This design was run with modified .lib files in place of the original ASAP7 PDK's. Gate delays, capacitances and power were changed (see the excerpt below), so these are not the results of the original ASAP7. The PDK's .lef, .gds and wire RC files are unchanged.

<file path="src/rtl/load_store_unit_if.sv">
// Request, data-memory and writeback bundle between EX/MEM, the load/store unit and MEM/WB.
// The slave modport is the load/store unit's view; the master modport is the pipeline/memory side.
interface load_store_unit_if;
  logic        req_valid;
  logic        req_write;
  logic [1:0]  req_size;
  logic        req_unsigned;
  logic [31:0] req_addr;
  logic [31:0] req_wdata;
  logic [4:0]  req_rd;
  logic        stall;
  logic        mem_we;
  logic [31:0] mem_addr;
  logic [31:0] mem_wdata;
  logic [31:0] mem_rdata;
  logic        wb_valid;
  logic [31:0] wb_data;
  logic [4:0]  wb_rd;
  logic        err;
  logic [31:0] err_addr;

  modport slave (
    input  req_valid, req_write, req_size, req_unsigned, req_addr, req_wdata, req_rd, mem_rdata,
    output stall, mem_we, mem_addr, mem_wdata, wb_valid, wb_data, wb_rd, err, err_addr
  );

  modport master (
    output req_valid, req_write, req_size, req_unsigned, req_addr, req_wdata, req_rd, mem_rdata,
    input  stall, mem_we, mem_addr, mem_wdata, wb_valid, wb_data, wb_rd, err, err_addr
  );
endinterface

</file>
<file path="src/rtl/load_store_unit.sv">
// MEM-stage load/store front end: loads and word stores take 1 cycle (load data registered to WB);
// sub-word stores read-modify-write over 2 cycles, holding the pipeline with stall for the first.
module load_store_unit #(
  parameter int WORDS_LOG2 = 10
) (
  input logic              clk,
  input logic              rst,
  load_store_unit_if.slave lsu
);
  typedef enum logic {IDLE, MERGE} state_t;

  state_t                  state_q, state_d;
  logic [WORDS_LOG2-1:0]   idx_q, idx_d;
  logic [31:0]             old_q, old_d;
  logic [1:0]              lane_q, lane_d;
  logic                    half_q, half_d;
  logic [15:0]             wdat_q, wdat_d;
  logic                    wb_valid_q, wb_valid_d;
  logic [31:0]             wb_data_q, wb_data_d;
  logic [4:0]              wb_rd_q, wb_rd_d;
  logic                    err_q, err_d;
  logic [31:0]             err_addr_q, err_addr_d;

  logic                    bad;
  logic [31:0]             shifted;
  logic [31:0]             ld_data;
  logic [31:0]             merged;
  logic                    stall;
  logic                    mem_we;
  logic [31:0]             mem_addr;
  logic [31:0]             mem_wdata;

  assign bad = (lsu.req_size == 2'b11)
             || (lsu.req_size == 2'b01 && lsu.req_addr[0])
             || (lsu.req_size == 2'b10 && lsu.req_addr[1:0] != 2'b00)
             || (|lsu.req_addr[31:WORDS_LOG2+2]);

  // Little-endian lane select: shift the addressed byte/half down to bit 0.
  assign shifted = lsu.mem_rdata >> {lsu.req_addr[1:0], 3'b000};

  always_comb begin
    ld_data = lsu.mem_rdata;
    case (lsu.req_size)
      2'b00:   ld_data = lsu.req_unsigned ? {24'h0, shifted[7:0]}
                                          : {{24{shifted[7]}}, shifted[7:0]};
      2'b01:   ld_data = lsu.req_unsigned ? {16'h0, shifted[15:0]}
                                          : {{16{shifted[15]}}, shifted[15:0]};
      default: ld_data = lsu.mem_rdata;
    endcase
  end

  always_comb begin
    merged = old_q;
    if (half_q) begin
      if (lane_q[1]) merged[31:16] = wdat_q;
      else           merged[15:0]  = wdat_q;
    end else begin
      case (lane_q)
        2'd0:    merged[7:0]   = wdat_q[7:0];
        2'd1:    merged[15:8]  = wdat_q[7:0];
        2'd2:    merged[23:16] = wdat_q[7:0];
        default: merged[31:24] = wdat_q[7:0];
      endcase
    end
  end

  always_comb begin
    state_d    = state_q;
    idx_d      = idx_q;
    old_d      = old_q;
    lane_d     = lane_q;
    half_d     = half_q;
    wdat_d     = wdat_q;
    wb_valid_d = 1'b0;
    wb_data_d  = wb_data_q;
    wb_rd_d    = wb_rd_q;
    err_d      = 1'b0;
    err_addr_d = err_addr_q;
    stall      = 1'b0;
    mem_we     = 1'b0;
    mem_addr   = {{(32-WORDS_LOG2){1'b0}}, lsu.req_addr[WORDS_LOG2+1:2]};
    mem_wdata  = lsu.req_wdata;
    case (state_q)
      IDLE: begin
        if (lsu.req_valid) begin
          if (bad) begin
            err_d      = 1'b1;
            err_addr_d = lsu.req_addr;
          end else if (lsu.req_write) begin
            if (lsu.req_size == 2'b10) begin
              mem_we = 1'b1;
            end else begin
              // Capture the old word now so the write cycle never depends on a same-cycle read.
              stall   = 1'b1;
              idx_d   = lsu.req_addr[WORDS_LOG2+1:2];
              old_d   = lsu.mem_rdata;
              lane_d  = lsu.req_addr[1:0];
              half_d  = lsu.req_size[0];
              wdat_d  = lsu.req_wdata[15:0];
              state_d = MERGE;
            end
          end else begin
            wb_valid_d = 1'b1;
            wb_data_d  = ld_data;
            wb_rd_d    = lsu.req_rd;
          end
        end
      end
      default: begin
        mem_we    = 1'b1;
        mem_addr  = {{(32-WORDS_LOG2){1'b0}}, idx_q};
        mem_wdata = merged;
        state_d   = IDLE;
      end
    endcase
  end

  always_ff @(posedge clk or negedge rst) begin
    if (!rst) begin
      state_q    <= IDLE;
      idx_q      <= '0;
      old_q      <= '0;
      lane_q     <= '0;
      half_q     <= 1'b0;
      wdat_q     <= '0;
      wb_valid_q <= 1'b0;
      wb_data_q  <= '0;
      wb_rd_q    <= '0;
      err_q      <= 1'b0;
      err_addr_q <= '0;
    end else begin
      state_q    <= state_d;
      idx_q      <= idx_d;
      old_q      <= old_d;
      lane_q     <= lane_d;
      half_q     <= half_d;
      wdat_q     <= wdat_d;
      wb_valid_q <= wb_valid_d;
      wb_data_q  <= wb_data_d;
      wb_rd_q    <= wb_rd_d;
      err_q      <= err_d;
      err_addr_q <= err_addr_d;
    end
  end

  assign lsu.stall     = stall;
  assign lsu.mem_we    = mem_we;
  assign lsu.mem_addr  = mem_addr;
  assign lsu.mem_wdata = mem_wdata;
  assign lsu.wb_valid  = wb_valid_q;
  assign lsu.wb_data   = wb_data_q;
  assign lsu.wb_rd     = wb_rd_q;
  assign lsu.err       = err_q;
  assign lsu.err_addr  = err_addr_q;
endmodule

</file>
<file path="src/flat_wrapper.sv">
// flat-port wrapper written by rule: the top's interface ports become plain ports
module load_store_unit_flat 
#(
  parameter int WORDS_LOG2 = 10
)
  (clk, rst, lsu_req_valid, lsu_req_write, lsu_req_size, lsu_req_unsigned, lsu_req_addr, lsu_req_wdata, lsu_req_rd, lsu_mem_rdata, lsu_stall, lsu_mem_we, lsu_mem_addr, lsu_mem_wdata, lsu_wb_valid, lsu_wb_data, lsu_wb_rd, lsu_err, lsu_err_addr);
  load_store_unit_if lsu_i ();
  input logic clk;
  input logic rst;
  input wire logic [$bits(lsu_i.req_valid)-1:0] lsu_req_valid;
  input wire logic [$bits(lsu_i.req_write)-1:0] lsu_req_write;
  input wire logic [$bits(lsu_i.req_size)-1:0] lsu_req_size;
  input wire logic [$bits(lsu_i.req_unsigned)-1:0] lsu_req_unsigned;
  input wire logic [$bits(lsu_i.req_addr)-1:0] lsu_req_addr;
  input wire logic [$bits(lsu_i.req_wdata)-1:0] lsu_req_wdata;
  input wire logic [$bits(lsu_i.req_rd)-1:0] lsu_req_rd;
  input wire logic [$bits(lsu_i.mem_rdata)-1:0] lsu_mem_rdata;
  output wire logic [$bits(lsu_i.stall)-1:0] lsu_stall;
  output wire logic [$bits(lsu_i.mem_we)-1:0] lsu_mem_we;
  output wire logic [$bits(lsu_i.mem_addr)-1:0] lsu_mem_addr;
  output wire logic [$bits(lsu_i.mem_wdata)-1:0] lsu_mem_wdata;
  output wire logic [$bits(lsu_i.wb_valid)-1:0] lsu_wb_valid;
  output wire logic [$bits(lsu_i.wb_data)-1:0] lsu_wb_data;
  output wire logic [$bits(lsu_i.wb_rd)-1:0] lsu_wb_rd;
  output wire logic [$bits(lsu_i.err)-1:0] lsu_err;
  output wire logic [$bits(lsu_i.err_addr)-1:0] lsu_err_addr;
  assign lsu_i.req_valid = lsu_req_valid;
  assign lsu_i.req_write = lsu_req_write;
  assign lsu_i.req_size = lsu_req_size;
  assign lsu_i.req_unsigned = lsu_req_unsigned;
  assign lsu_i.req_addr = lsu_req_addr;
  assign lsu_i.req_wdata = lsu_req_wdata;
  assign lsu_i.req_rd = lsu_req_rd;
  assign lsu_i.mem_rdata = lsu_mem_rdata;
  assign lsu_stall = lsu_i.stall;
  assign lsu_mem_we = lsu_i.mem_we;
  assign lsu_mem_addr = lsu_i.mem_addr;
  assign lsu_mem_wdata = lsu_i.mem_wdata;
  assign lsu_wb_valid = lsu_i.wb_valid;
  assign lsu_wb_data = lsu_i.wb_data;
  assign lsu_wb_rd = lsu_i.wb_rd;
  assign lsu_err = lsu_i.err;
  assign lsu_err_addr = lsu_i.err_addr;
  load_store_unit #(.WORDS_LOG2(WORDS_LOG2)) u_core (.clk(clk), .rst(rst), .lsu(lsu_i));
endmodule
</file>
<file path="config.mk">
export PLATFORM = asap7
export DESIGN_NAME = load_store_unit_flat
export DESIGN_NICKNAME = d
export VERILOG_FILES = /design/src/rtl/load_store_unit_if.sv /design/src/rtl/load_store_unit.sv /design/src/flat_wrapper.sv
export SDC_FILE = /design/constraint.sdc
export NUM_CORES = 1
export LEC_CHECK = 0
export BUFFER_PORTS_ARGS = -buffer_cell BUFx2_ASAP7_75t_R
export CAP_MARGIN = 20
export CORE_MARGIN = 1.2
export CORE_UTILIZATION = 56
export CORNER = WC
export CTS_BUF_LIST = BUFx4_ASAP7_75t_R BUFx8_ASAP7_75t_R
export DETAILED_ROUTE_END_ITERATION = 7
export PLACE_DENSITY = 0.85
export SLEW_MARGIN = 30
export SYNTH_ARGS = -nofsm -noshare
export SYNTH_HDL_FRONTEND = slang
export SYNTH_SLANG_ARGS = --single-unit
export WC_NLDM_LIB_FILES = /design/modified/asap7sc7p5t_AO_RVT_SS_nldm_211120.lib /design/modified/asap7sc7p5t_INVBUF_RVT_SS_nldm_220122.lib /design/modified/asap7sc7p5t_OA_RVT_SS_nldm_211120.lib /design/modified/asap7sc7p5t_SIMPLE_RVT_SS_nldm_211120.lib /design/modified/asap7sc7p5t_SEQ_RVT_SS_nldm_220123.lib
</file>
<file path="constraint.sdc">
# times in ps, capacitances in fF
create_clock -name clk -period 790 [get_ports clk]
set_clock_uncertainty 20 [all_clocks]
set_input_delay 158 -clock clk [delete_from_list [all_inputs] [get_ports clk]]
set_output_delay 158 -clock clk [all_outputs]
set_load 0.5 [all_outputs]
</file>
<file path="asap7_excerpts/config.mk">
# Excerpt of asap7/config.mk
# The design's config.mk overrides what is set with ?=.
export DONT_USE_CELLS          = *x1p*_ASAP7* *xp*_ASAP7*
export DONT_USE_CELLS          += SDF* ICG*
export PLACE_DENSITY ?= 0.60
export MIN_ROUTING_LAYER       ?= M2
export MIN_CLK_ROUTING_LAYER   ?= M4
export MAX_ROUTING_LAYER       ?= M7
</file>
<file path="asap7_excerpts/tech.lef">
# Excerpt of asap7/lef/asap7_tech_1x_201209.lef
LAYER M1
  TYPE ROUTING ;
  DIRECTION VERTICAL ;
  PITCH 0.036 ;
  WIDTH 0.018 ;
END M1
LAYER M2
  TYPE ROUTING ;
  DIRECTION HORIZONTAL ;
  WIDTH 0.018 ;
  PITCH 0.045 0.036 ;
END M2
LAYER M3
  TYPE ROUTING ;
  DIRECTION VERTICAL ;
  PITCH 0.036 ;
  WIDTH 0.018 ;
END M3
LAYER M4
  TYPE ROUTING ;
  DIRECTION HORIZONTAL ;
  PITCH 0.048 ;
  WIDTH 0.024 ;
END M4
LAYER M5
  TYPE ROUTING ;
  DIRECTION VERTICAL ;
  PITCH 0.048 ;
  WIDTH 0.024 ;
END M5
LAYER M6
  TYPE ROUTING ;
  DIRECTION HORIZONTAL ;
  PITCH 0.064 ;
  WIDTH 0.032 ;
END M6
LAYER M7
  TYPE ROUTING ;
  DIRECTION VERTICAL ;
  PITCH 0.064 ;
  WIDTH 0.032 ;
  TYPE ROUTING ;
  DIRECTION VERTICAL ;
END M7
# Excerpt of asap7/lef/asap7sc7p5t_28_R_1x_220121a.lef
SITE asap7sc7p5t
  CLASS CORE ;
  SIZE 0.054 BY 0.270 ;
END asap7sc7p5t
</file>
<file path="asap7_excerpts/setRC.tcl">
# Excerpt of asap7/setRC.tcl
# Resistance in kohm and capacitance in fF, per um of wire. Final timing uses extracted values instead.
set_layer_rc -layer M2 -resistance 4.62311E-02 -capacitance 1.84542E-01
set_layer_rc -layer M3 -resistance 3.63251E-02 -capacitance 1.53955E-01
set_layer_rc -layer M4 -resistance 2.03083E-02 -capacitance 1.89434E-01
set_layer_rc -layer M5 -resistance 1.93005E-02 -capacitance 1.71593E-01
set_layer_rc -layer M6 -resistance 1.18619E-02 -capacitance 1.76146E-01
set_layer_rc -layer M7 -resistance 1.25311E-02 -capacitance 1.47030E-01
set_wire_rc -signal -resistance 3.23151E-02 -capacitance 1.73323E-01
set_wire_rc -clock -resistance 5.13971E-02 -capacitance 1.44549E-01
</file>
<file path="asap7_excerpts/modified/cells.lib">
/* modified .lib (not the original values) */
/* An excerpt, not the whole library; the values are the modified ones that the flow read. It holds,
   for a selection of cell families, the type with the most total area after synthesis (run 1). Some
   cells of the worst setup path after layout (run 1) are included. Some of that path's arcs have
   their delay table, with only the index points near the path's slews and loads. Of an arc's
   conditions, only those that set its delay on the path are kept. Further tables are examples, with
   their first few index points only. All files have the units and conditions of the first. Other
   cells, attributes and tables are omitted. */
/* /design/modified/asap7sc7p5t_AO_RVT_SS_nldm_211120.lib (modified) */
library (asap7sc7p5t_AO_RVT_SS_nldm_211120) {
  delay_model : table_lookup;
  capacitive_load_unit (1,ff);
  leakage_power_unit : "1pW";
  time_unit : "1ps";
  voltage_unit : "1V";
  input_threshold_pct_fall : 50;
  input_threshold_pct_rise : 50;
  nom_voltage : 0.63;
  output_threshold_pct_fall : 50;
  output_threshold_pct_rise : 50;
  slew_lower_threshold_pct_fall : 10;
  slew_lower_threshold_pct_rise : 10;
  slew_upper_threshold_pct_fall : 90;
  slew_upper_threshold_pct_rise : 90;
  lu_table_template (delay_template_7x7_x1) {
    variable_1 : input_net_transition;
    variable_2 : total_output_net_capacitance;
  }
  power_lut_template (power_template_7x7_x1) {
    variable_1 : input_transition_time;
    variable_2 : total_output_net_capacitance;
  }
  cell (AO21x1_ASAP7_75t_R) {
    area : 0.08748;
    leakage_power () {
      value : 1340.28;
    }
    pin (Y) {
      direction : output;
      function : "(A1 * A2) + (B)";
      timing () {
        related_pin : "A1";
        timing_sense : positive_unate;
        timing_type : combinational;
        cell_rise (delay_template_7x7_x1) {
          index_1 ("5, 10, 20");
          index_2 ("0.72, 1.44");
          values ( \
            "23.3039, 28.2628", \
            "24.4964, 29.4583", \
            "26.8029, 31.7324" \
          );
        }
      }
      internal_power () {
        related_pin : "B";
        when : "(!A1 * !A2)";
        rise_power (power_template_7x7_x1) {
          index_1 ("5, 10, 20");
          index_2 ("0.72, 1.44");
          values ( \
            "0.0792647, 0.081865", \
            "0.0769687, 0.0796695", \
            "0.0727472, 0.0751369" \
          );
        }
      }
    }
    pin (A1) {
      direction : input;
      capacitance : 0.478491;
    }
    pin (A2) {
      direction : input;
      capacitance : 0.491274;
    }
    pin (B) {
      direction : input;
      capacitance : 0.492101;
    }
  }
}
/* /design/modified/asap7sc7p5t_INVBUF_RVT_SS_nldm_220122.lib (modified) */
library (asap7sc7p5t_INVBUF_RVT_SS_nldm_211120) {
  lu_table_template (delay_template_7x7_x1) {
    variable_1 : input_net_transition;
    variable_2 : total_output_net_capacitance;
  }
  cell (BUFx12f_ASAP7_75t_R) {
    area : 0.26244;
    pin (Y) {
      direction : output;
      function : "A";
      timing () {
        related_pin : "A";
        timing_sense : positive_unate;
        timing_type : combinational;
        cell_rise (delay_template_7x7_x1) {
          index_1 ("80, 160, 320");
          index_2 ("23.04, 46.08, 92.16");
          values ( \
            "74.6178, 93.0633, 128.949", \
            "93.375, 111.885, 147.781", \
            "119.239, 138.02, 173.883" \
          );
        }
      }
    }
    pin (A) {
      direction : input;
      capacitance : 1.63184;
    }
  }
  cell (BUFx2_ASAP7_75t_R) {
    area : 0.0729;
    leakage_power () {
      value : 1320.13;
    }
    pin (Y) {
      direction : output;
      function : "A";
      timing () {
        related_pin : "A";
        timing_sense : positive_unate;
        timing_type : combinational;
        cell_fall (delay_template_7x7_x1) {
          index_1 ("10, 20");
          index_2 ("1.44, 2.88");
          values ( \
            "41.0791, 47.5642", \
            "46.1418, 52.6498" \
          );
        }
      }
    }
    pin (A) {
      direction : input;
      capacitance : 0.379875;
    }
  }
  cell (INVx1_ASAP7_75t_R) {
    area : 0.04374;
    leakage_power () {
      value : 410.152;
    }
    pin (Y) {
      direction : output;
      function : "!A";
      timing () {
        related_pin : "A";
        timing_sense : negative_unate;
        timing_type : combinational;
        cell_rise (delay_template_7x7_x1) {
          index_1 ("5, 10");
          index_2 ("0.72, 1.44, 2.88");
          values ( \
            "14.1092, 20.7651, 33.9078", \
            "16.6218, 23.3236, 36.4814" \
          );
        }
      }
    }
    pin (A) {
      direction : input;
      capacitance : 0.480376;
    }
  }
}
/* /design/modified/asap7sc7p5t_OA_RVT_SS_nldm_211120.lib (modified) */
library (asap7sc7p5t_OA_RVT_SS_nldm_211120) {
  lu_table_template (delay_template_7x7_x1) {
    variable_1 : input_net_transition;
    variable_2 : total_output_net_capacitance;
  }
  power_lut_template (power_template_7x7_x1) {
    variable_1 : input_transition_time;
    variable_2 : total_output_net_capacitance;
  }
  cell (OA211x2_ASAP7_75t_R) {
    area : 0.11664;
    pin (Y) {
      direction : output;
      function : "(A1 * B * C) + (A2 * B * C)";
      timing () {
        related_pin : "B";
        timing_sense : positive_unate;
        timing_type : combinational;
        when : "(A1 * A2 * C)";
        cell_fall (delay_template_7x7_x1) {
          index_1 ("5, 10, 20");
          index_2 ("1.44, 2.88");
          values ( \
            "56.3627, 63.0052", \
            "58.1747, 64.8358", \
            "61.6015, 68.2598" \
          );
        }
      }
    }
    pin (A1) {
      direction : input;
      capacitance : 0.398216;
    }
    pin (A2) {
      direction : input;
      capacitance : 0.423635;
    }
    pin (B) {
      direction : input;
      capacitance : 0.321149;
    }
    pin (C) {
      direction : input;
      capacitance : 0.330137;
    }
  }
  cell (OA21x2_ASAP7_75t_R) {
    area : 0.10206;
    leakage_power () {
      value : 1946.63;
    }
    pin (Y) {
      direction : output;
      function : "(A1 * B) + (A2 * B)";
      timing () {
        related_pin : "B";
        timing_sense : positive_unate;
        timing_type : combinational;
        when : "(A1 * !A2)";
        cell_fall (delay_template_7x7_x1) {
          index_1 ("20, 40, 80");
          index_2 ("1.44, 2.88, 5.76");
          values ( \
            "32.507, 37.3124, 45.5963", \
            "39.9306, 44.7815, 53.1612", \
            "50.8556, 55.9995, 64.5421" \
          );
        }
      }
      internal_power () {
        related_pin : "B";
        when : "(!A1 * A2)";
        rise_power (power_template_7x7_x1) {
          index_1 ("5, 10");
          index_2 ("1.44, 2.88, 5.76");
          values ( \
            "0.0853455, 0.0890946, 0.0925877", \
            "0.0841514, 0.0877684, 0.0913217" \
          );
        }
      }
    }
    pin (A1) {
      direction : input;
      capacitance : 0.451444;
    }
    pin (A2) {
      direction : input;
      capacitance : 0.477773;
    }
    pin (B) {
      direction : input;
      capacitance : 0.467815;
    }
  }
}
/* /design/modified/asap7sc7p5t_SIMPLE_RVT_SS_nldm_211120.lib (modified) */
library (asap7sc7p5t_SIMPLE_RVT_SS_nldm_211120) {
  lu_table_template (delay_template_7x7_x1) {
    variable_1 : input_net_transition;
    variable_2 : total_output_net_capacitance;
  }
  cell (AND2x2_ASAP7_75t_R) {
    area : 0.08748;
    leakage_power () {
      value : 1422.83;
    }
    pin (Y) {
      direction : output;
      function : "(A * B)";
      timing () {
        related_pin : "A";
        timing_sense : positive_unate;
        timing_type : combinational;
        cell_rise (delay_template_7x7_x1) {
          index_1 ("5, 10");
          index_2 ("1.44, 2.88, 5.76");
          values ( \
            "27.4817, 32.992, 42.6975", \
            "28.8665, 34.3742, 44.0864" \
          );
        }
      }
    }
    pin (A) {
      direction : input;
      capacitance : 0.474346;
    }
    pin (B) {
      direction : input;
      capacitance : 0.519811;
    }
  }
  cell (NAND2x1_ASAP7_75t_R) {
    area : 0.08748;
    leakage_power () {
      value : 928.109;
    }
    pin (Y) {
      direction : output;
      function : "(!A) + (!B)";
      timing () {
        related_pin : "A";
        timing_sense : negative_unate;
        timing_type : combinational;
        cell_fall (delay_template_7x7_x1) {
          index_1 ("40, 80, 160");
          index_2 ("0.72, 1.44, 2.88");
          values ( \
            "17.2267, 21.0837, 27.9267", \
            "21.9262, 27.0211, 35.4202", \
            "27.1373, 34.4393, 45.7923" \
          );
        }
      }
    }
    pin (A) {
      direction : input;
      capacitance : 0.924899;
    }
    pin (B) {
      direction : input;
      capacitance : 0.924444;
    }
  }
  cell (NOR2x1_ASAP7_75t_R) {
    area : 0.08748;
    leakage_power () {
      value : 838.569;
    }
    pin (Y) {
      direction : output;
      function : "(!A * !B)";
      timing () {
        related_pin : "A";
        timing_sense : negative_unate;
        timing_type : combinational;
        cell_rise (delay_template_7x7_x1) {
          index_1 ("5, 10");
          index_2 ("0.72, 1.44");
          values ( \
            "12.2713, 16.3634", \
            "13.7076, 17.83" \
          );
        }
      }
    }
    pin (A) {
      direction : input;
      capacitance : 0.648741;
    }
    pin (B) {
      direction : input;
      capacitance : 0.659401;
    }
  }
  cell (OR2x2_ASAP7_75t_R) {
    area : 0.08748;
    leakage_power () {
      value : 956.179;
    }
    pin (Y) {
      direction : output;
      function : "(A) + (B)";
    }
    pin (A) {
      direction : input;
      capacitance : 0.449382;
    }
    pin (B) {
      direction : input;
      capacitance : 0.46248;
    }
  }
  cell (OR3x1_ASAP7_75t_R) {
    area : 0.08748;
    pin (Y) {
      direction : output;
      function : "(A) + (B) + (C)";
      timing () {
        related_pin : "C";
        timing_sense : positive_unate;
        timing_type : combinational;
        cell_fall (delay_template_7x7_x1) {
          index_1 ("20, 40");
          index_2 ("0.72, 1.44, 2.88");
          values ( \
            "55.5478, 62.173, 73.007", \
            "59.9538, 66.5711, 77.3682" \
          );
        }
      }
    }
    pin (A) {
      direction : input;
      capacitance : 0.52172;
    }
    pin (B) {
      direction : input;
      capacitance : 0.485358;
    }
    pin (C) {
      direction : input;
      capacitance : 0.485853;
    }
  }
  cell (TIEHIx1_ASAP7_75t_R) {
    area : 0.04374;
    leakage_power () {
      value : 1.19623;
    }
    pin (H) {
      direction : output;
      function : "1";
    }
  }
}
/* /design/modified/asap7sc7p5t_SEQ_RVT_SS_nldm_220123.lib (modified) */
library (asap7sc7p5t_SEQ_RVT_SS_nldm_220123) {
  lu_table_template (delay_template_7x7) {
    variable_1 : input_net_transition;
    variable_2 : total_output_net_capacitance;
  }
  power_lut_template (passive_power_template_7x1) {
    variable_1 : input_transition_time;
  }
  cell (DFFASRHQNx1_ASAP7_75t_R) {
    area : 0.37908;
    leakage_power () {
      value : 3403.73;
    }
    pin (QN) {
      direction : output;
      function : "IQN";
      timing () {
        related_pin : "CLK";
        timing_sense : non_unate;
        timing_type : rising_edge;
        cell_rise (delay_template_7x7) {
          index_1 ("10, 20, 40, 80");
          index_2 ("2.88, 5.76");
          values ( \
            "125.574, 153.913", \
            "130.308, 158.647", \
            "139.095, 167.444", \
            "152.941, 181.29" \
          );
        }
      }
    }
    pin (CLK) {
      direction : input;
      capacitance : 0.329826;
      internal_power () {
        when : "(!D * !RESETN * !SETN * !QN)";
        rise_power (passive_power_template_7x1) {
          index_1 ("5, 10, 20");
          values ( \
            "0.218636, 0.217017, 0.214452" \
          );
        }
      }
    }
    pin (D) {
      direction : input;
      capacitance : 0.401136;
    }
    pin (RESETN) {
      direction : input;
      capacitance : 0.535059;
    }
    pin (SETN) {
      direction : input;
      capacitance : 0.780072;
    }
    ff (IQN,IQNN) {
      clear : "!SETN";
      clocked_on : "CLK";
      next_state : "!D";
      preset : "!RESETN";
    }
  }
}
</file>
(results with the modified .lib)
# ---- Word-level counts from Yosys, hierarchy flattened
# Index checks and enable logic that the tools add are counted.
dict set report word_totals {
  wordCells 63
  out_inout_bits 137
  inputBits 108
  regBits 133
}
dict set report op_classes {
  n_shift 1
  bitwise 4
  mux 29
  reduce_logical 13
  eq_ne 5
}
# operator n
set ops {}
lappend ops {{$mux 32} 4}
lappend ops {{$pmux 32 s2} 1}
lappend ops {{$mux 16} 2}
lappend ops {{$mux 8} 4}
lappend ops {{$shr 32x5->16} 1}
lappend ops {{$reduce_or 20->1} 1}
lappend ops {{$mux 1} 17}
lappend ops {{$mux 10} 1}
lappend ops {{$eq 2x2->1 const B} 3}
lappend ops {{$reduce_and 5->1} 1}
lappend ops {{$eq 2x1->1 const B} 2}
lappend ops {{$logic_not 2->1} 2}
lappend ops {{$not 1->1} 4}
lappend ops {{$reduce_and 4->1} 1}
lappend ops {{$logic_or 1x1->1} 3}
lappend ops {{$reduce_and 3->1} 1}
lappend ops {{$reduce_or 3->1} 1}
lappend ops {{$logic_and 1x1->1} 2}
lappend ops {{$reduce_bool 2->1} 1}

# ---- Depth between registers and ports, before layout
# Gate-level depths: netlist (run 1).
dict set report depth {
  depth_word 8
  mapped_depth 9
  ltp_nobuf 5
}

# ---- Worst setup path before layout (run 1)
# No wires, ideal clock.
dict set report synth_timing {
  path_kind {input-to-output}
  from {in lsu_req_addr[17]}
  to {out lsu_stall}
  t_arrival_ps 531.1
  stages 6
  setup_slack_ps 80.9
  n_path_buf 2
  required_time_ps 612.0
  path_cell_list {OR4x1 OR4x1 OR5x1 BUFx6f INVx3 BUFx3}
}
dict set report synth_via {
  elab_chain_len 5
}
# element line
set synth_rtl {}
lappend synth_rtl {{from (decl)} flat_wrapper.sv:14} ;# input wire logic [$bits(lsu_i.req_addr)-1:0] lsu_req_addr;
lappend synth_rtl {{$reduce_or 20->1} load_store_unit.sv:36} ;# || (|lsu.req_addr[31:WORDS_LOG2+2]);
lappend synth_rtl {{$logic_or 1x1->1} load_store_unit.sv:36}
lappend synth_rtl {{$mux 1} load_store_unit.sv:86} ;# if (bad) begin
lappend synth_rtl {{$mux 1} load_store_unit.sv:85} ;# if (lsu.req_valid) begin
lappend synth_rtl {{$mux 1} load_store_unit.sv:83} ;# case (state_q)
lappend synth_rtl {{to (decl)} flat_wrapper.sv:18} ;# output wire logic [$bits(lsu_i.stall)-1:0] lsu_stall;
# No other way between the ends.

# ---- Worst setup path in the final report (run 1)
dict set report layout_timing {
  from {reg u_core.lane_q[1]}
  to {out lsu_mem_wdata[24]}
}
dict set report layout_via {
  elab_chain_len 5
}
# element line
set layout_rtl {}
lappend layout_rtl {{from (decl)} load_store_unit.sv:15} ;# logic [1:0] lane_q, lane_d;
lappend layout_rtl {{from (signal assigned)} load_store_unit.sv:135} ;# lane_q <= lane_d;
lappend layout_rtl {{$eq 2x1->1, or another cell as far along} load_store_unit.sv:58} ;# case (lane_q)
lappend layout_rtl {{$reduce_or 3->1 (no source line)} -}
lappend layout_rtl {{$mux 8} load_store_unit.sv:58}
lappend layout_rtl {{$mux 32 (*)} load_store_unit.sv:54} ;# if (half_q) begin
lappend layout_rtl {{$mux 32 (*)} load_store_unit.sv:83}
lappend layout_rtl {{to (decl)} flat_wrapper.sv:21} ;# output wire logic [$bits(lsu_i.mem_wdata)-1:0] lsu_mem_wdata;
# Every way passes the cells marked *; elsewhere a longest branch is shown, timed or not.

# ---- The excerpt's cells in the synthesized netlist (run 1)
# cell n area_um2
set synth_cell_usage {}
lappend synth_cell_usage {DFFASRHQNx1 133 50.418}
lappend synth_cell_usage {OA21x2 100 10.206}
lappend synth_cell_usage {AO21x1 85 7.436}
lappend synth_cell_usage {NAND2x1 84 7.348}
lappend synth_cell_usage {OA211x2 49 5.715}
lappend synth_cell_usage {INVx1 126 5.511}
lappend synth_cell_usage {AND2x2 62 5.424}
lappend synth_cell_usage {BUFx2 70 5.103}
lappend synth_cell_usage {OR2x2 36 3.149}
lappend synth_cell_usage {OR3x1 24 2.100}
lappend synth_cell_usage {NOR2x1 16 1.400}
lappend synth_cell_usage {BUFx12f 2 0.525}
lappend synth_cell_usage {TIEHIx1 1 0.044}
lappend synth_cell_usage {{types not in the excerpt (16)} 105 12.320}
lappend synth_cell_usage {{all cells} 893 116.698}

# ---- Cell delays on the worst setup path of the routed design (run 1)
# With extracted wires. A load is pins plus wire; the timer also models wire resistance, so a delay can differ from the table's value at that load.
dict set report layout_path_start {
  path_kind {reg-to-output}
  launch_clk_at_ps 152.8
}
# cell pins edges wire_delay_in_ps input_transition_ps fanout load_fF cell_delay_ps out_arrival_ps
set layout_arcs {}
lappend layout_arcs {DFFASRHQNx1 CLK->QN rise->rise 0.0 31.3 4 4.92 155.2 308.0}
lappend layout_arcs {BUFx12f A->Y rise->rise 0.2 117.8 40 31.44 86.9 395.1}
lappend layout_arcs {NAND2x1 A->Y rise->fall 11.1 78.5 1 0.36 19.2 425.4}
lappend layout_arcs {OA211x2 B->Y fall->fall 0.0 16.9 1 0.57 56.5 482.0}
lappend layout_arcs {OR3x1 C->Y fall->fall 0.0 21.3 1 0.79 56.4 538.4}
lappend layout_arcs {OA21x2 B->Y fall->fall 0.1 26.3 1 0.41 31.4 569.9}
lappend layout_arcs {BUFx2 A->Y fall->fall 0.0 15.0 1 0.65 40.0 610.0}
dict set report layout_capture {
  t_arrival_ps 610.0
  required_time_ps 612.0
  setup_slack_ps 2.0
}

(results with the modified .lib)
==> results.json, run 1 <==
{
  "min-delay-path-class": "input port to flop",
  "drive_gt1_frac": 0.4420,
  "fp-row-count": 52,
  "fp.dieArea_um2": 283.4,
  "yosys.area.top_type": "DFFASRHQNx1_ASAP7_75t_R",
  "end_kind": "output pin",
  "chipWidth_um": 16.84,
  "coreArea_um2": 201.7,
  "p_leak_uw": 1.306,
  "rsz0062_at_grt": "true",
  "critical_path.max_fanout": 40,
  "max-clock-path-buffers": 2,
  "yosysSeqAreaShare": 0.4320,
  "yosysTopAreaCellShare": 0.4320,
  "area.sequential_um2": 50.42,
  "wl_um": 2918,
  "filler_cell_count": 1071,
  "synth_unique_cells": 29,
  "filler_free_cell_count_of_the_finished_design": 1353,
  "fin_crit_ps": 788.0,
  "global_route_wire_length_before_repair_um": 4390,
  "run_status": "complete, no violations",
  "port-buffer-count": 222,
  "grt_usage": 0.1209,
  "drtIter0Drc": 244,
  "cts.root.buffer_cell": "BUFx4_ASAP7_75t_R",
  "synth_async_sr_flop_share": 1.000,
  "vias": 9502,
  "postSynth.topFlopCell": "DFFASRHQNx1_ASAP7_75t_R",
  "cp_data_arrival_time_ps": 610,
  "area_used_by_multi_input_combinational_logic_um2": 54.16,
  "stdcell_area_um2": 145.5,
  "number_of_buffers_inserted_during_clock_tree_synthesis": 17,
  "syn_inst": 893,
  "detailedPlacementHpwl_um": 2173,
  "chipHeight_um": 16.84,
  "design.portCount": 245,
  "synth_common_cells": "DFFASRHQNx1_ASAP7_75t_R, INVx1_ASAP7_75t_R, OA21x2_ASAP7_75t_R",
  "critPathSlowestCell": "DFFASRHQNx1_ASAP7_75t_R",
  "required_ps": 612,
  "n_antenna_cell": 0,
  "power.density_mw_per_mm2": 1803,
  "worst_r2r_path_depth": 6,
  "finalSetupViolCount": 0,
  "ys_top_cells_by_area": "DFFASRHQNx1_ASAP7_75t_R, OA21x2_ASAP7_75t_R, AO21x1_ASAP7_75t_R, NAND2x1_ASAP7_75t_R, OA211x2_ASAP7_75t_R",
  "avgSynthCellArea_um2": 0.1307,
  "pre_cts_slack_ps": 41.04,
  "wl_m3_um": 1338,
  "clock_tree.htree_level_count": 4,
  "post-place-cells": 1308,
  "placedInstanceArea_um2": 138.9,
  "gpl.final_weighted_congestion": 0.5617,
  "post_synth_instance_area_um2": 116.7,
  "cpPeakStageDelay_ps": 155,
  "library_cell_with_the_highest_instance_count_after_synthesis": "DFFASRHQNx1_ASAP7_75t_R",
  "summed_negative_setup_slack_over_all_endpoints_ps": 0,
  "grt_start_max_net_pins": 89,
  "synth_warnings": 1,
  "timing.critical_path.from_type": "flop",
  "fmax_mhz": 1269,
  "ant_nets": 0,
  "starting_density": 0.5787,
  "avgViaCountPerCell": 7.023,
  "hold_viol": 0,
  "critical_path_class": "flop to output pin",
  "syn_to_layout_area_delta_pct": 24.65,
  "drc_errors": 0,
  "post-route-period-util": 0.9975,
  "number_of_global_route_vias_before_repair": 8461,
  "register_clock_pin_slew_on_the_reported_worst_setup_and_hold_paths_ps": 33,
  "max_cap_viol_count": 0,
  "wirelength_m2_um": 940,
  "final-max-slew-violation-count": 0,
  "num-nets-final": 1344,
  "final_util": 0.7213,
  "max-slew-margin-rel": 0.3470,
  "global_route_congestion_overflow_total": 0,
  "postLayoutSetupSlackWorst_ps": 1.954,
  "critical_path.cell_chain": "BUFx12f, NAND2x1, OA211x2, OR3x1, OA21x2, BUFx2",
  "clock-sinks": 133,
  "routed_wl_m4_um": 450,
  "tightestPinTransition_ps": 209.0,
  "tritoncts": "done",
  "ys_seq_elements": 133,
  "routedWlPerCell_um": 2.157,
  "drtPass1Iterations": 4,
  "vdd_ir_drop_max_mv": 1.068,
  "hold_depth": 2,
  "insertion_delay_ps": 153
}
==> state kept, by name, summed over array words and instances, names as in the netlist <==
signal and flops:
u_core.lsu.wb_valid 1, u_core.state_q 1, u_core.half_q 1, u_core.old_q 32, u_core.lsu.err 1, u_core.lsu.wb_rd 5, u_core.wdat_q 16, u_core.lane_q 2
u_core.lsu.err_addr 32, u_core.lsu.wb_data 32, u_core.idx_q 10
==> metrics by stage <==
step	hold slack [ps]	total power, uW
after floorplan	93.92	152.7
after detailed placement	98.19	169.7
after CTS	8.203	262.0
after global routing	4.093	270.7
after global placement	96.72	169.3
final	12.21	262.3
==> routing by layer <==
metal / share of wire / track usage / up-vias
M7: 0 / 0 / -
M6: 0 / 0 / 0
M5: 0.064 / 0.05110 / 0
M4: 0.15 / 0.04432 / 166
M3: 0.46 / 0.2276 / 881
M2: 0.32 / 0.2745 / 5005
M1: - / - / 3450
==> cell type report <==
| class | count | share of cell area |
|---|---|---|
| clock buffers | 18 | 0.02065 |
| clock inverters | 14 | 0.008119 |
| inverters | 127 | 0.03889 |
| multi-input cells | 549 | 0.3724 |
| flip-flops and latches | 133 | 0.3466 |
| well taps | 104 | 0.02085 |
| tie cells | 155 | 0.04661 |
| repair buffers | 253 | 0.1459 |
==> cell usage in the layout, fill, tap and decap left out, types with 4 or more instances in the layout <==
cell and n:
BUFx6f_ASAP7_75t_R 24, AND2x2_ASAP7_75t_R 62, AO21x1_ASAP7_75t_R 84, AOI22x1_ASAP7_75t_R 4, BUFx3_ASAP7_75t_R 4, DFFASRHQNx1_ASAP7_75t_R 133, INVx4_ASAP7_75t_R 5, BUFx8_ASAP7_75t_R 17
AND3x1_ASAP7_75t_R 7, OA211x2_ASAP7_75t_R 49, INVx3_ASAP7_75t_R 5, NOR2x1_ASAP7_75t_R 15, OA22x2_ASAP7_75t_R 10, OR4x1_ASAP7_75t_R 8, OR3x1_ASAP7_75t_R 24, INVx5_ASAP7_75t_R 4
TIEHIx1_ASAP7_75t_R 133, OA21x2_ASAP7_75t_R 100, OAI21x1_ASAP7_75t_R 4, INVx1_ASAP7_75t_R 122, INVx2_ASAP7_75t_R 5, NAND2x1_ASAP7_75t_R 83, OR5x1_ASAP7_75t_R 4, AOI21x1_ASAP7_75t_R 48
OR2x2_ASAP7_75t_R 36, TIELOx1_ASAP7_75t_R 22, BUFx2_ASAP7_75t_R 220
==> cells by family (layout without fill, tap and decap cells) <==
family,after synthesis,count (layout),synth area share
compound gates,306,308,0.2785
buf+inv,211,412,0.1061
flops,133,133,0.4320
other cells,2,155,0.0007496
simple gates,241,241,0.1827
==> report_power, final <==
part	switching (uW)	internal, uW
clock network	53.2	41.7
registers	0.836	124
logic	23.5	17.8
==> what timing repair did <==
| item | in CTS | in global routing |
|---|---|---|
| hold endpoints to repair | 3 | 16 |
| hold buffers | 1 | 1 |
| setup endpoints to repair | 32 | 25 |
| pin swaps | 1 | 1 |
| setup buffers | 4 | 2 |
| resized for setup | 4 | 8 |
| cloned | 1 | 2 |
==> worst paths after layout <==
kind	startpoint	end	slack [ps]
worst max register to register	u_core.state_q	u_core.wdat_q[15]	201
min in group asynchronous	rst	u_core.lsu.wb_data[31]	35
worst min register to register	u_core.lsu.wb_data[26]	u_core.lsu.wb_data[26]	97
worst max-delay path	u_core.lane_q[1]	lsu_mem_wdata[24]	2
worst min-delay path	lsu_req_addr[16]	u_core.lsu.err_addr[16]	12
max in group asynchronous	rst	u_core.lsu.wb_data[8]	477
==> critical path, delay by kind of cell (launching register included) <==
family                 cells  cell delay (ps)
flip-flops                 1              155
buffers and inverters      2              127
AO/OA/AOI/OAI              2               88
AND/OR/NAND/NOR            2               76
(Power assumes the default switching activity.)
==> inputs of run 2 (changes only) <==
Settings changed: CORE_UTILIZATION 56 to 54, CTS_BUF_LIST BUFx4_ASAP7_75t_R BUFx8_ASAP7_75t_R to unset, PLACE_DENSITY 0.85 to 0.82.
(results with the modified .lib)
==> run 2 against run 1 <==
Net effect:
- sequential cell count is the same
- utilization shrank 1.1 points
- sequential share of layout area shrank 0.77 points
- worst hold slack lost 1.4 ps
- non-clock buffer count grew 34
- combinational power grew 4%
- total power grew 6.4%
- die area grew 3.2%
- setup slack gained 16 ps
- clock power grew 16%
- via count grew 1.1%
- largest cell class unchanged
- largest power group unchanged
==> results.json, run 2 (same netlist as run 1, synthesis figures left out) <==
{
  "run_status": "complete, no violations",
  "power.density_mw_per_mm2": 1877,
  "drtPass1Iterations": 4,
  "global_route_congestion_overflow_total": 0,
  "hold_viol": 0,
  "fin_hold_ws_ps": 10.78,
  "post-route-period-util": 0.9768,
  "rr_endpoint": "u_core.wdat_q[3]",
  "number_of_global_route_vias_before_repair": 8462,
  "timing.critical_path.from_type": "input port",
  "chipHeight_um": 17.10,
  "critical_path_class": "input port to output pin",
  "max_cap_viol_count": 0,
  "timing.reg2reg.setup_slack_ps": 198,
  "ant_nets": 0,
  "area_used_by_multi_input_combinational_logic_um2": 54.15,
  "vdd_ir_drop_max_mv": 0.8651,
  "final_util": 0.7104,
  "wl_um": 2974,
  "starting_density": 0.5573,
  "cp-endpoint": "lsu_stall",
  "tightestPinTransition_ps": 198.9,
  "p_leak_uw": 1.351,
  "cts.root.buffer_cell": "BUFx4_ASAP7_75t_R",
  "grt_start_max_net_pins": 89,
  "insertion_delay_ps": 163,
  "coreArea_um2": 209.4,
  "fin_crit_ps": 771.7,
  "vias": 9605,
  "fp-row-count": 53,
  "avgViaCountPerCell": 6.915,
  "fmax_mhz": 1296,
  "n_antenna_cell": 0,
  "final-max-slew-violation-count": 0,
  "number_of_buffers_inserted_during_clock_tree_synthesis": 17,
  "num-nets-final": 1378,
  "cp_data_arrival_time_ps": 594,
  "chipWidth_um": 17.10,
  "syn_to_layout_area_delta_pct": 27.49,
  "min-delay-path-class": "input port to flop",
  "reg2reg_from": "u_core.state_q",
  "fp.dieArea_um2": 292.4,
  "tritoncts": "done",
  "detailedPlacementHpwl_um": 2159,
  "routedWlPerCell_um": 2.141,
  "finalSetupViolCount": 0,
  "max-slew-margin-rel": 0.3785,
  "filler_cell_count": 1144,
  "cp-startpoint": "lsu_req_addr[16]",
  "port-buffer-count": 222,
  "mostFrequentLayoutCell": "BUFx2_ASAP7_75t_R",
  "placedInstanceArea_um2": 138.9,
  "clock-sinks": 133,
  "design.portCount": 245,
  "worst_r2r_path_depth": 6,
  "power.total_uw": 279.3,
  "global_route_wire_length_before_repair_um": 4407,
  "clock_tree.htree_level_count": 4,
  "grt_usage": 0.1166,
  "layout.cells.most_common_list": "BUFx2_ASAP7_75t_R, DFFASRHQNx1_ASAP7_75t_R, TIEHIx1_ASAP7_75t_R, INVx1_ASAP7_75t_R, OA21x2_ASAP7_75t_R",
  "drc_errors": 0,
  "drtIter0Drc": 272,
  "area.sequential_um2": 50.42,
  "end_kind": "output pin",
  "drive_gt1_frac": 0.4560,
  "register_clock_pin_slew_on_the_reported_worst_setup_and_hold_paths_ps": 29,
  "gpl.final_weighted_congestion": 0.5691,
  "max-clock-path-buffers": 2,
  "stdcell_area_um2": 148.8,
  "required_ps": 612,
  "critical_path.max_fanout": 3,
  "summed_negative_setup_slack_over_all_endpoints_ps": 0
}
==> run 2: cell types whose count changed in the layout (fill, tap and decap cells not counted), moves of 2 or more <==
cell | previous run | this run
BUFx2_ASAP7_75t_R | 220 | 258
BUFx10_ASAP7_75t_R | 0 | 16
BUFx8_ASAP7_75t_R | 17 | 1
BUFx3_ASAP7_75t_R | 4 | 1
INVx5_ASAP7_75t_R | 4 | 1
BUFx6f_ASAP7_75t_R | 24 | 26
==> run 2: where the power goes <==
group	internal [uW]	total [uW]	leakage [uW]	switching [uW]
clock	57.1	110	0.0659	53.0
sequential	124	125	0.288	0.809
combinational	18.8	43.9	0.998	24.1
total	200	279	1.35	77.9
==> run 2: stage by stage <==
| step | worst slack (ps) | instances |
|---|---|---|
| floorplan | 80.86 | 1046 |
| global placement | 43.54 | 1310 |
| detailed placement | 41.21 | 1310 |
| CTS | 3.563 | 1344 |
| global route | -1.767 | 1389 |
| finish | 18.32 | 1389 |
==> run 2: critical path, cell delays in order <==
cell and delay (ps):
BUFx2_ASAP7_75t_R 33, BUFx2_ASAP7_75t_R 42, OR4x1_ASAP7_75t_R 79, OR4x1_ASAP7_75t_R 89
OR5x1_ASAP7_75t_R 107, INVx3_ASAP7_75t_R 35, BUFx2_ASAP7_75t_R 48
==> run 2: how the worst min path moves through the flow <==
stage	start	to	slack, ps	cells past startpoint
finish	lsu_req_addr[14]	u_core.lsu.err_addr[14]	11	2
floorplan	u_core.lsu.wb_data[13]	u_core.lsu.wb_data[13]	94	2
CTS	lsu_req_addr[16]	u_core.lsu.err_addr[16]	0.7	2
global placement	u_core.lsu.wb_data[15]	u_core.lsu.wb_data[15]	96	2
detailed placement	u_core.lsu.wb_data[29]	u_core.lsu.wb_data[29]	97	2
global route	lsu_req_addr[14]	u_core.lsu.err_addr[14]	-0.2	2
==> run 2: what timing repair did <==
action                                 4_1_cts  5_1_grt
endpoints found under the hold margin       54       51
hold buffers                                 1       33
gates resized for setup                      4       11
setup endpoints to repair                   24       32
setup buffers                                1        5
cloned                                       0        5
pin swaps                                    0        3
==> run 2: final cells by class <==
type                            instances  area share
Clock inverter                         10    0.005292
Multi-Input combinational cell        549      0.3640
Clock buffer                           22     0.02783
Inverter                              127     0.03802
Timing Repair Buffer                  287      0.1596
Sequential cell                       133      0.3389
Tap cell                              106     0.02078
Tie cell                              155     0.04557
==> run 2: routing by layer <==
| metal | routed length (um) | part of all wire | vias to the layer above | GRT usage |
|---|---|---|---|---|
| M1 | - | - | 3517 | - |
| M7 | 0 | 0 | - | 0 |
| M5 | 164 | 0.055 | 2 | 0.04379 |
| M2 | 998 | 0.34 | 5082 | 0.2695 |
| M6 | 1 | 0.00034 | 0 | 0 |
| M3 | 1383 | 0.47 | 832 | 0.2153 |
| M4 | 427 | 0.14 | 172 | 0.04803 |
==> inputs of run 3 (changes only) <==
Clock period 790 ps to 846 ps, I/O delays scaled along.
(results with the modified .lib)
==> run 3 against run 2 <==
Net effect:
- first-iteration DRC count is 23% lower
- cell count is 3.2% lower
- non-clock buffer count shrank 42
- die area unchanged
- wire length decreased by 4.6%
- worst hold slack improved by 8.3 ps
- sequential cell count did not move
- total power shrank 3.2%
- clock power up 4%
- setup slack gained 5.5 ps
- combinational power fell by 10%
- highest routed layer is now M5
==> results.json, run 3 (same netlist as run 1, synthesis figures left out) <==
{
  "fp-row-count": 53,
  "num-nets-final": 1334,
  "critical_path.n_buffers_inverters": 2,
  "tightestPinTransition_ps": 221.8,
  "max-clock-path-buffers": 2,
  "end_kind": "output pin",
  "wl_m3_um": 1334,
  "summed_negative_setup_slack_over_all_endpoints_ps": 0,
  "routedWlPerCell_um": 2.109,
  "drc_errors": 0,
  "fin_hold_ws_ps": 19.13,
  "internal_power_uw": 195.5,
  "chipWidth_um": 17.10,
  "fmax_mhz": 1216,
  "n_antenna_cell": 0,
  "critPathSlowestCell": "DFFASRHQNx1_ASAP7_75t_R",
  "clock-sinks": 133,
  "cp_data_arrival_time_ps": 633,
  "critical_path_class": "flop to output pin",
  "drtPass1Iterations": 4,
  "power.density_mw_per_mm2": 1859,
  "cp-startpoint": "u_core.lane_q[0]",
  "gpl.final_weighted_congestion": 0.5686,
  "netSwitchingPower_uw": 73.65,
  "min-delay-path-class": "input port to flop",
  "timing.critical_path.max_delay_family": "compound AO/OA/AOI/OAI gates",
  "fin_crit_ps": 822.1,
  "timing.critical_path.from_type": "flop",
  "final-max-slew-violation-count": 0,
  "p_sw_frac": 0.2723,
  "critical_path.max_fanout": 16,
  "share_comb_of_total_power": 0.146,
  "pre_cts_slack_ps": 82.32,
  "coreArea_um2": 209.4,
  "max_cap_viol_count": 0,
  "chipHeight_um": 17.10,
  "global_route_congestion_overflow_total": 0,
  "hold_viol": 0,
  "ant_nets": 0,
  "cell_type_with_the_highest_occurrence_count_on_the_critical_path": "AO21x1_ASAP7_75t_R",
  "grt_usage": 0.1145,
  "vdd_ir_drop_max_mv": 1.146,
  "syn_to_layout_area_delta_pct": 24.66,
  "cts.root.buffer_cell": "BUFx4_ASAP7_75t_R",
  "p_leak_uw": 1.298,
  "drtIter0Drc": 209,
  "number_of_global_route_vias_before_repair": 8444,
  "mostFrequentLayoutCell": "BUFx2_ASAP7_75t_R",
  "layout.cells.most_common_list": "BUFx2_ASAP7_75t_R, DFFASRHQNx1_ASAP7_75t_R, TIEHIx1_ASAP7_75t_R, INVx1_ASAP7_75t_R, OA21x2_ASAP7_75t_R",
  "power.total_uw": 270.4,
  "sequentialPowerShare": 0.432,
  "tritoncts": "done",
  "required_ps": 657,
  "avgViaCountPerCell": 6.923,
  "vias": 9312,
  "starting_density": 0.5573,
  "run_status": "complete, no violations",
  "register_clock_pin_slew_on_the_reported_worst_setup_and_hold_paths_ps": 30,
  "post-route-period-util": 0.9718,
  "cpPeakStageDelay_ps": 145,
  "wirelength_m2_um": 972,
  "power.share.clock": 0.422,
  "design.portCount": 245,
  "port-buffer-count": 222,
  "drive_gt1_frac": 0.4358,
  "min_from": "lsu_req_addr[19]",
  "insertion_delay_ps": 160,
  "number_of_buffers_inserted_during_clock_tree_synthesis": 17,
  "clock_tree.htree_level_count": 4,
  "postLayoutSetupSlackWorst_ps": 23.85,
  "global_route_wire_length_before_repair_um": 4391,
  "grt_start_max_net_pins": 89,
  "critical_path.cell_chain": "INVx1, AO21x1, NAND2x1, OA211x2, AO21x1, BUFx2",
  "wl_um": 2837,
  "reg2reg_from": "u_core.state_q",
  "routed_wl_m4_um": 383,
  "finalSetupViolCount": 0,
  "fp.dieArea_um2": 292.4,
  "detailedPlacementHpwl_um": 2137,
  "max-slew-margin-rel": 0.3069
}
[run 3: cell count changes in the layout (fill, tap and decap cells not counted)]
cell,previous run,this run
INVx5_ASAP7_75t_R,1,2
BUFx6f_ASAP7_75t_R,26,19
AO21x2_ASAP7_75t_R,1,0
BUFx2_ASAP7_75t_R,258,221
BUFx12f_ASAP7_75t_R,3,1
BUFx24_ASAP7_75t_R,1,3
INVx1_ASAP7_75t_R,122,123
NOR2x2_ASAP7_75t_R,2,1
BUFx16f_ASAP7_75t_R,1,2
OAI21x1_ASAP7_75t_R,4,3
BUFx4f_ASAP7_75t_R,1,0
AO21x1_ASAP7_75t_R,84,85
[run 3: layout make-up]
type,count,area [um^2]
clock buffers,20,4.680
clock inverters,12,0.9623
fillers,1189,63.93
inverters,127,5.628
multi-input cells,547,53.87
flip-flops and latches,133,50.42
well taps,106,3.091
tie cells,155,6.780
repair buffers,245,20.05
[run 3: what timing repair did]
item | 4_1_cts | 5_1_grt
setup endpoints to repair | 0 | 16
gates resized for setup | 0 | 5
hold endpoints to repair | 19 | 0
hold buffers | 1 | 0
setup buffers | 0 | 1
[run 3: worst paths after layout]
kind,to,slack (ps),depth (start not counted)
max,lsu_mem_wdata[23],24,6
min,u_core.lsu.err_addr[19],19,2
max reg2reg,u_core.lsu.wb_data[10],230,6
min reg2reg,u_core.lsu.wb_data[29],96,2
max in group asynchronous,u_core.idx_q[3],499,5
min in group asynchronous,u_core.lsu.wb_data[29],21,2
[run 3: metal layers]
metal  track usage  part of all wire
M2          0.2622              0.34
M3          0.2178              0.47
M7               0                 0
M6               0                 0
M5         0.04079             0.052
M4         0.04370              0.14
[run 3: power by group through the flow]
stage	combinational (uW)	sequential (uW)	clock, uW
3_3_place_gp	38.5	120	0
2_1_floorplan	22.7	120	0
4_1_cts	38.9	117	115
5_1_grt	42.1	117	120
6_report	39.5	117	114
3_5_place_dp	38.7	120	0
[run 3: stage by stage]
| step | std cells | utilization | instance area [um^2] |
|---|---|---|---|
| 2_1_floorplan | 1046 | - | 123.4 |
| 3_3_place_gp | 1309 | 0.6626 | 138.8 |
| 3_5_place_dp | 1309 | 0.6627 | 138.8 |
| 4_1_cts | 1342 | 0.6900 | 144.5 |
| 5_1_grt | 1345 | 0.6947 | 145.5 |
| 6_report | 1345 | 0.6947 | 145.5 |
